<file path="config.mk">
export PLATFORM = asap7
export DESIGN_NAME = hidden_layer_mac
export DESIGN_NICKNAME = d
export VERILOG_FILES = /design/src/rtl/hidden_layer_mac.sv
export SDC_FILE = /design/constraint.sdc
export NUM_CORES = 2
export LEC_CHECK = 0
export BUFFER_PORTS_ARGS = -buffer_cell BUFx2_ASAP7_75t_R
export CORE_ASPECT_RATIO = 0.6
export CORE_UTILIZATION = 55
export CORNER = BC
export CTS_CLUSTER_SIZE = 20
export DETAILED_ROUTE_END_ITERATION = 6
export PLACE_DENSITY = 0.81
export SETUP_SLACK_MARGIN = 15.0
export SLEW_MARGIN = 40
export SYNTH_ARGS = -nofsm -noshare
export SYNTH_HDL_FRONTEND = slang
export SYNTH_SLANG_ARGS = --single-unit
</file>
<file path="constraint.sdc">
# times in ps, capacitances in fF
create_clock -name clk -period 1450 [get_ports clk]
set_clock_uncertainty 5 [all_clocks]
set_input_delay 145 -clock clk [delete_from_list [all_inputs] [get_ports clk]]
set_output_delay 145 -clock clk [all_outputs]
set_load 2 [all_outputs]
</file>
<file path="src/rtl/hidden_layer_mac.sv">
// Serial-MAC hidden layer: buffers N_IN features, computes N_HID saturated neurons, holds them with valid/ready.
// Optional per-neuron bias is enabled by defining HIDDEN_BIAS_EN.
module hidden_layer_mac #(
  parameter  int N_IN      = 8,
  parameter  int N_HID     = 5,
  parameter  int DATA_W    = 10,
  parameter  int FRAC_BITS = 8,
  parameter  int ACC_W     = 24,
  localparam int N_W       = N_IN * N_HID,
  localparam int W_ADDR_W  = $clog2(N_W),
  localparam int H_W       = $clog2(N_HID),
  localparam int I_W       = $clog2(N_IN)
) (
  input  logic                    clk,
  input  logic                    rst,
  input  logic                    in_valid,
  output logic                    in_ready,
  input  logic [DATA_W-1:0]       in_data,
  input  logic                    w_we,
  input  logic [W_ADDR_W-1:0]     w_addr,
  input  logic [DATA_W-1:0]       w_data,
`ifdef HIDDEN_BIAS_EN
  input  logic                    bias_we,
  input  logic [H_W-1:0]          bias_addr,
  input  logic [DATA_W-1:0]       bias_data,
`endif
  output logic                    busy,
  output logic                    hid_valid,
  input  logic                    hid_ready,
  output logic [N_HID*DATA_W-1:0] hid_val
);

  typedef enum logic [1:0] {LOAD, COMPUTE, OUT} state_t;

  localparam logic signed [ACC_W-1:0] SAT_MAX = ACC_W'((1 << DATA_W) - 1);

  state_t state, state_nxt;

  logic        [DATA_W-1:0]   feat  [N_IN];
  logic signed [DATA_W-1:0]   w_mem [N_W];
  logic        [I_W-1:0]      i_cnt;
  logic        [H_W-1:0]      h_cnt;
  logic signed [ACC_W-1:0]    acc;

  logic                       last_feat, last_hid, in_hs, out_hs;
  logic        [W_ADDR_W-1:0] w_idx;
  logic signed [DATA_W:0]     feat_ext;
  logic signed [DATA_W-1:0]   w_cur;
  logic signed [2*DATA_W:0]   prod;
  logic signed [ACC_W-1:0]    sum, scaled, acc_init;
  logic        [DATA_W-1:0]   sat_val;

  assign last_feat = (i_cnt == I_W'(N_IN - 1));
  assign last_hid  = (h_cnt == H_W'(N_HID - 1));
  assign in_hs     = in_valid & in_ready;
  assign out_hs    = hid_valid & hid_ready;

  always_ff @(posedge clk) begin
    if (rst) state <= LOAD;
    else     state <= state_nxt;
  end

  always_comb begin
    state_nxt = state;
    in_ready  = 1'b0;
    busy      = 1'b0;
    case (state)
      LOAD: begin
        in_ready = ~rst;
        if (in_hs && last_feat) state_nxt = COMPUTE;
      end
      COMPUTE: begin
        busy = 1'b1;
        if (last_feat && last_hid) state_nxt = OUT;
      end
      OUT: begin
        if (out_hs) state_nxt = LOAD;
      end
      default: state_nxt = LOAD;
    endcase
  end

  // One product per cycle; weights walk h-major so the address is just h*N_IN+i.
  assign w_idx    = W_ADDR_W'(h_cnt) * W_ADDR_W'(N_IN) + W_ADDR_W'(i_cnt);
  assign feat_ext = {1'b0, feat[i_cnt]};
  assign w_cur    = w_mem[w_idx];
  assign prod     = feat_ext * w_cur;
  assign sum      = acc + {{(ACC_W-2*DATA_W-1){prod[2*DATA_W]}}, prod};
  assign scaled   = sum >>> FRAC_BITS;

  always_comb begin
    sat_val = scaled[DATA_W-1:0];
    if (scaled < 0)            sat_val = '0;
    else if (scaled > SAT_MAX) sat_val = '1;
  end

`ifdef HIDDEN_BIAS_EN
  logic signed [DATA_W-1:0] bias [N_HID];
  logic        [H_W-1:0]    h_init;

  // Accumulator is preloaded for the neuron about to start: 0 from LOAD, h+1 mid-compute.
  assign h_init = (state == COMPUTE) ? h_cnt + 1'b1 : '0;

  always_comb begin
    acc_init = '0;
    if (h_init < H_W'(N_HID))
      acc_init = {{(ACC_W-DATA_W){bias[h_init][DATA_W-1]}}, bias[h_init]} <<< FRAC_BITS;
  end

  always_ff @(posedge clk) begin
    if (rst) begin
      for (int k = 0; k < N_HID; k++) bias[k] <= '0;
    end else if (bias_we && !busy && bias_addr < H_W'(N_HID)) begin
      bias[bias_addr] <= bias_data;
    end
  end
`else
  assign acc_init = '0;
`endif

  always_ff @(posedge clk) begin
    if (rst) begin
      for (int k = 0; k < N_IN; k++) feat[k]  <= '0;
      for (int k = 0; k < N_W; k++)  w_mem[k] <= '0;
      i_cnt     <= '0;
      h_cnt     <= '0;
      acc       <= '0;
      hid_val   <= '0;
      hid_valid <= 1'b0;
    end else begin
      if (w_we && !busy && w_addr < W_ADDR_W'(N_W))
        w_mem[w_addr] <= w_data;
      case (state)
        LOAD: begin
          if (in_hs) begin
            feat[i_cnt] <= in_data;
            if (last_feat) begin
              i_cnt <= '0;
              h_cnt <= '0;
              acc   <= acc_init;
            end else begin
              i_cnt <= i_cnt + 1'b1;
            end
          end
        end
        COMPUTE: begin
          if (last_feat) begin
            hid_val[h_cnt*DATA_W +: DATA_W] <= sat_val;
            acc   <= acc_init;
            i_cnt <= '0;
            h_cnt <= last_hid ? '0 : h_cnt + 1'b1;
          end else begin
            acc   <= sum;
            i_cnt <= i_cnt + 1'b1;
          end
        end
        OUT: begin
          hid_valid <= ~out_hs;
        end
        default: hid_valid <= 1'b0;
      endcase
    end
  end

endmodule

</file>
# Yosys cells after proc, flatten, opt, wreduce, memory -nomap -nowiden
# Memories as Yosys holds them, arrays and structs flattened. A register that Yosys moved wholly into a read port is not among the register bits.
# Cells that the tools add are included.
# W data, S select, Z words.
[totals]
regBits = 83
latch_bits = 0
ramBits = 480
romBits = 0
inputBits = 31
output_inout_bits = 53
word_cells = 88
memories = 2
[classes]
addsub = 5
multipliers = 2
div = 0
n_lt_le_gt_ge = 3
eq_ne = 10
shifts = 2
n_mux = 39
bitwise_logic = 4
n_reduce_logical = 15
[memory_table]
columns = ["memory", "words", "width", "rd", "rd_ports_with_merged_regs", "write_ports", "line_no", "text"]
rows = [
  ["w_mem", 40, 10, 1, 0, 40, "40", "logic signed [DATA_W-1:0] w_mem [N_W];"],
  ["feat", 8, 10, 1, 1, 8, "39", "logic [DATA_W-1:0] feat [N_IN];"],
]
[ops]
columns = ["op", "n"]
rows = [
  ["$mux W24", 3],
  ["$bwmux W50", 1],
  ["$shift A10 B34 Y50 const A", 1],
  ["$shiftx A10 B34 Y50", 1],
  ["$pmux W24 S2", 1],
  ["$mux W10", 4],
  ["$neg A7 Y34", 1],
  ["$mux W3", 9],
  ["$add A24 B24 Y24", 1],
  ["$mul A11 B10 Y21", 1],
  ["$reduce_or A10 Y1", 2],
  ["$gt A16 B11 Y1 const B", 1],
  ["$lt A16 B1 Y1 const B", 1],
  ["$mux W1", 13],
  ["$ne A2 B2 Y1 const B", 6],
  ["$pmux W3 S2", 2],
  ["$add A3 B1 Y3 const B", 2],
  ["$add A6 B3 Y6", 1],
  ["$eq A3 B3 Y1 const B", 2],
  ["$lt A6 B6 Y1 const B", 1],
  ["$mul A3 B3 Y6 const B", 1],
  ["$mux W2", 3],
  ["$mux W6", 1],
  ["$pmux W2 S3", 1],
  ["13 further kinds", 20],
]

# Depth between registers and ports, before layout
[logic_depth]
ltp_word = 10
mapped_depth = 49
mapped_depth_nobuf = 41

# Worst setup path after synthesis
# No wires, ideal clock.
[synth_path]
path_kind = "flip-flop to flip-flop"
start = "register i_cnt[0]"
end = "register hid_val[17]"
arrival_time_ps = 1075.2
slack_ps = 358.6
stages_incl_launch_ff = 46
path_buffers = 11
period_less_slack_ps = 1091.4
cell_sequence = "DFFHQNx1 BUFx6f BUFx6f BUFx6f BUFx4f BUFx2 BUFx2 BUFx2 BUFx2 NAND2x1 OA211x2 OR3x1 AO33x2 OR2x2 AO32x1 BUFx2 AND2x2 FAx1 [... 10 more ...] AO21x1 MAJx2 AO221x1 AO32x1 AO22x1 XNOR2x2 AND2x2 AO221x1 OA211x2 AO21x1 XNOR2x1 OR5x1 BUFx3 BUFx6f OA211x2 OR3x1 NAND2x1 AOI21x1"
[synth_via]
elab_chain_cells = 9
word_cells_on_any_way = 12
[synth_lines]
columns = ["element", "line_no", "text"]
rows = [
  ["from (decl)", "41", "logic [I_W-1:0] i_cnt;"],
  ["from (signal assigned)", "142", "i_cnt <= i_cnt + 1'b1;"],
  ["from (signal assigned)", "154", "i_cnt <= i_cnt + 1'b1;"],
  ["$add A6 B3 Y6", "84", "assign w_idx = W_ADDR_W'(h_cnt) * W_ADDR_W'(N_IN) + W_ADDR_W'(i_cnt);"],
  ["$mem_v2 Z40 W10", "--", ""],
  ["$mul A11 B10 Y21", "87", "assign prod = feat_ext * w_cur;"],
  ["$add A24 B24 Y24", "88", "assign sum = acc + {{(ACC_W-2*DATA_W-1){prod[2*DATA_W]}}, prod};"],
  ["$gt A16 B11 Y1", "94", "else if (scaled > SAT_MAX) sat_val = '1;"],
  ["$mux W10", "94", ""],
  ["$mux W10", "93", "if (scaled < 0) sat_val = '0;"],
  ["$shiftx A10 B34 Y50", "148", "hid_val[h_cnt*DATA_W +: DATA_W] <= sat_val;"],
  ["$bwmux W50", "148", ""],
  ["to (signal, indexed assignment)", "148", ""],
  ["to (decl)", "30", "output logic [N_HID*DATA_W-1:0] hid_val"],
]
# Parallel ways exist; a longest one is shown, timed or not.
# A chain may end at the register's enable or synchronous reset.

# Worst setup path in the final report
[layout_path]
start = "register i_cnt[1]"
end = "register hid_val[28]"
# Same word-level chain as after synthesis.

==> metrics.csv <==
metric,value,unit
drv_cap,0,
slowest_delay,80,ps
routed_wl,10700,um
path_clk_slew,15,ps
powerDensity,3423,mW/mm2
worstSkewPairLatency,76,ps
synth_cells,4071,
postRouteAntennaNets,0,
coreArea,865.9,um2
grt_max_degree,122,
cts.sinks,566,
hold_start,hid_valid,
r2r_setup_slack,214,ps
drtIter0Drc,980,
start_util,55.72,%
cts_buffers,34,
fmax,0.8090,GHz
multi_input_area,262.5,um2
wl_per_cell,2.623,um
die_h,24.94,um
drtPass1Iterations,5,
syn-cell-area,482.4,um2
critPathRequiredTime,1512,ps
min_path_type,register to register,
nNetsFinal,3958,
std_cell_rows,84,
tns,0,ps
gr-total-overflow,0,
avgSynthCellArea,0.1185,um2
synth.distinct_cells,44,
cts_setup_buffers,0,
cp-endpoint,hid_val[28],
worst_setup_path_start_kind,register,
dp.final_hpwl,7159,um
synth_nets,4165,
rsz0062_at_grt,false,
syn2layout_area_growth,0.1723,%
synth-seq-cells,566,
yosysWarnings,3,
dpl_cell_area,470.3,um2
crit_start,i_cnt[1],
gr-usage-all-layers,12.41,%
cts_root_buf,BUFx8,
slew_headroom,38.39,%
r2r_cells,34,
chipWidth,40.24,um
path_max_fanout,49,
drive_gt1_share,27.43,%
place_congestion,0.6045,
ir_drop,1937,uV
m4_length,1870,um
viasPerCell,8.490,
setup_viol,0,
grt_pass1_vias,28850,
m2Wirelength,4260,um
crit_slowest_cell,DFFHQNx2,
htreeDepth,2,
io_pins,84,
io_buffers,83,
final-seq-area,165.1,um2
finish.utilization,55.81,%
end_kind,register,
status,finished clean,
fin_crit,1236,ps
cp_common_cell,FAx1,
crit_type,register to register,
yosysSeqAreaShare,34.21,%
drv_slew,0,
timing.final.crit_share,85.25,%
fillers,4314,
ys.flop_type,DFFHQNx1,
via_count,34630,
cts_tree,done,
antennaDiodeCount,0,
finalInstanceArea,483.3,um2
grt_pass1_wl,16050,um
drcViolationCount,0,
hold_viol_final,0,
async_flop_share,0,%
wl_m3,4392,um
cts_hold_buffers,0,
cts_resized,0,
clockBufferDepth,3,
worstMarginPinSlew,197.1,ps
total_leakage_power,0.3475,uW
crit_arrival,1298,ps
rr_endpoint,hid_val[28],
hold_ws,32.75,ps
die_area,0.001004,mm2
r2r_start,i_cnt[1],
-- worst min-delay path by stage --
stage                     slack, ps  cells after the start   endpoint
after floorplan                  30                      1  hid_valid
after detailed placement         32                      1  hid_valid
after global placement           31                      1  hid_valid
final                            33                      1  hid_valid
after CTS                        33                      1  hid_valid
after global routing             33                      1  hid_valid
-- kinds of logic (layout without fill, tap and decap cells) --
kind of cell | Yosys count | in the layout | synth area share (%)
compound gates | 1261 | 1261 | 28.08
xor+xnor | 106 | 106 | 3.530
fa+ha+maj | 90 | 90 | 3.400
buf+inv | 993 | 790 | 11.38
flops | 566 | 566 | 34.21
simple gates | 1055 | 1055 | 19.40
-- layout by cell type, fill, tap and decap left out, drive strengths merged --
| cell type | instances |
|---|---|
| XNOR2 | 73 |
| XOR2 | 33 |
| NAND2 | 271 |
| OR3 | 385 |
| OA31 | 1 |
| AOI221 | 2 |
| OA222 | 2 |
| OA22 | 6 |
| AO211 | 2 |
| NAND3 | 2 |
| DFFHQN | 566 |
| OR5 | 3 |
| OA211 | 222 |
| AO32 | 39 |
| MAJ | 27 |
| AO21 | 373 |
| OAI22 | 14 |
| AND2 | 189 |
| OAI21 | 216 |
| INV | 644 |
| AO33 | 20 |
| AOI22 | 20 |
| AO221 | 14 |
| BUF | 146 |
| AOI211 | 7 |
| AND4 | 16 |
| AO31 | 3 |
| OR2 | 33 |
| AO22 | 3 |
| NOR3 | 5 |
| NOR2 | 75 |
| AOI21 | 20 |
| AND5 | 5 |
| AND3 | 56 |
| FA | 63 |
| OA21 | 297 |
| OR4 | 15 |
-- metrics by stage --
step                instances  worst slack, ps  power [uW]
finish                   4079            213.9        1654
global route             4079            192.6        1693
CTS                      4073            241.7        1646
detailed placement       4033            238.7        1237
global placement         4031            250.7        1231
floorplan                4071            358.6        1191
-- critical path, delay by kind of cell (launching register included) --
family                   cells  cell delay, ps
buffers and inverters        3             124
AND/OR/NAND/NOR              8             241
adder cells (fa/ha/maj)      9             375
flip-flops                   1              80
XOR/XNOR                     2              46
AO/OA/AOI/OAI               12             310
-- layout make-up --
class                           instances  area share (%)
Timing Repair Buffer                  108           2.064
Multi-Input combinational cell       2512           54.32
Tap cell                              211           1.273
Sequential cell                       566           34.16
Clock buffer                           38           2.320
Inverter                              642           5.820
Clock inverter                          2         0.04525
-- synth_stat cells, types with 6 or more instances --
| master | number | share of area [%] |
|---|---|---|
| OAI22x1 | 14 | 0.42 |
| OAI21x1 | 216 | 5.2 |
| OA22x2 | 6 | 0.18 |
| BUFx2 | 323 | 4.9 |
| DFFHQNx1 | 566 | 34 |
| OR2x2 | 33 | 0.60 |
| OR3x1 | 385 | 7.0 |
| NOR2x1 | 73 | 1.3 |
| AO33x2 | 20 | 0.60 |
| AOI21x1 | 20 | 0.48 |
| MAJx2 | 27 | 0.73 |
| OA211x2 | 222 | 5.4 |
| INVx1 | 640 | 5.8 |
| AO21x1 | 373 | 6.8 |
| XNOR2x2 | 71 | 2.4 |
| AND4x1 | 16 | 0.34 |
| OA21x2 | 297 | 6.3 |
| AOI211x1 | 7 | 0.25 |
| AND3x1 | 56 | 1.0 |
| NAND2x1 | 271 | 4.9 |
| AO32x1 | 39 | 0.94 |
| FAx1 | 63 | 2.7 |
| OR4x1 | 15 | 0.32 |
| AO221x1 | 14 | 0.42 |
| XOR2x2 | 33 | 1.1 |
| AOI22x1 | 20 | 0.60 |
| AND2x2 | 189 | 3.4 |
| BUFx3 | 16 | 0.29 |
-- flip-flops by register name, indices dropped and copies added, names as in the netlist, named ones only --
name and flops:
h_cnt 3, feat 80, state 2, acc 24, i_cnt 3, hid_val 50
w_mem 400, hid_valid 1
-- where the power goes --
group / total (uW) / switching (uW) / internal (uW)
Combinational: 611 / 336 / 275
Clock: 428 / 209 / 219
Sequential: 615 / 12.4 / 602
Total: 1650 / 558 / 1100
-- per-layer routing --
| metal | share of wire (%) | global-route usage, % | vias up |
|---|---|---|---|
| M7 | 0 | 0 | - |
| M6 | 0.047 | 0 | 0 |
| M5 | 1.6 | 1.357 | 6 |
| M4 | 17 | 5.172 | 180 |
| M3 | 41 | 20.62 | 2705 |
| M2 | 40 | 34.07 | 18780 |
| M1 | - | - | 12960 |
Note: power is estimated with default switching activity, not from simulation.
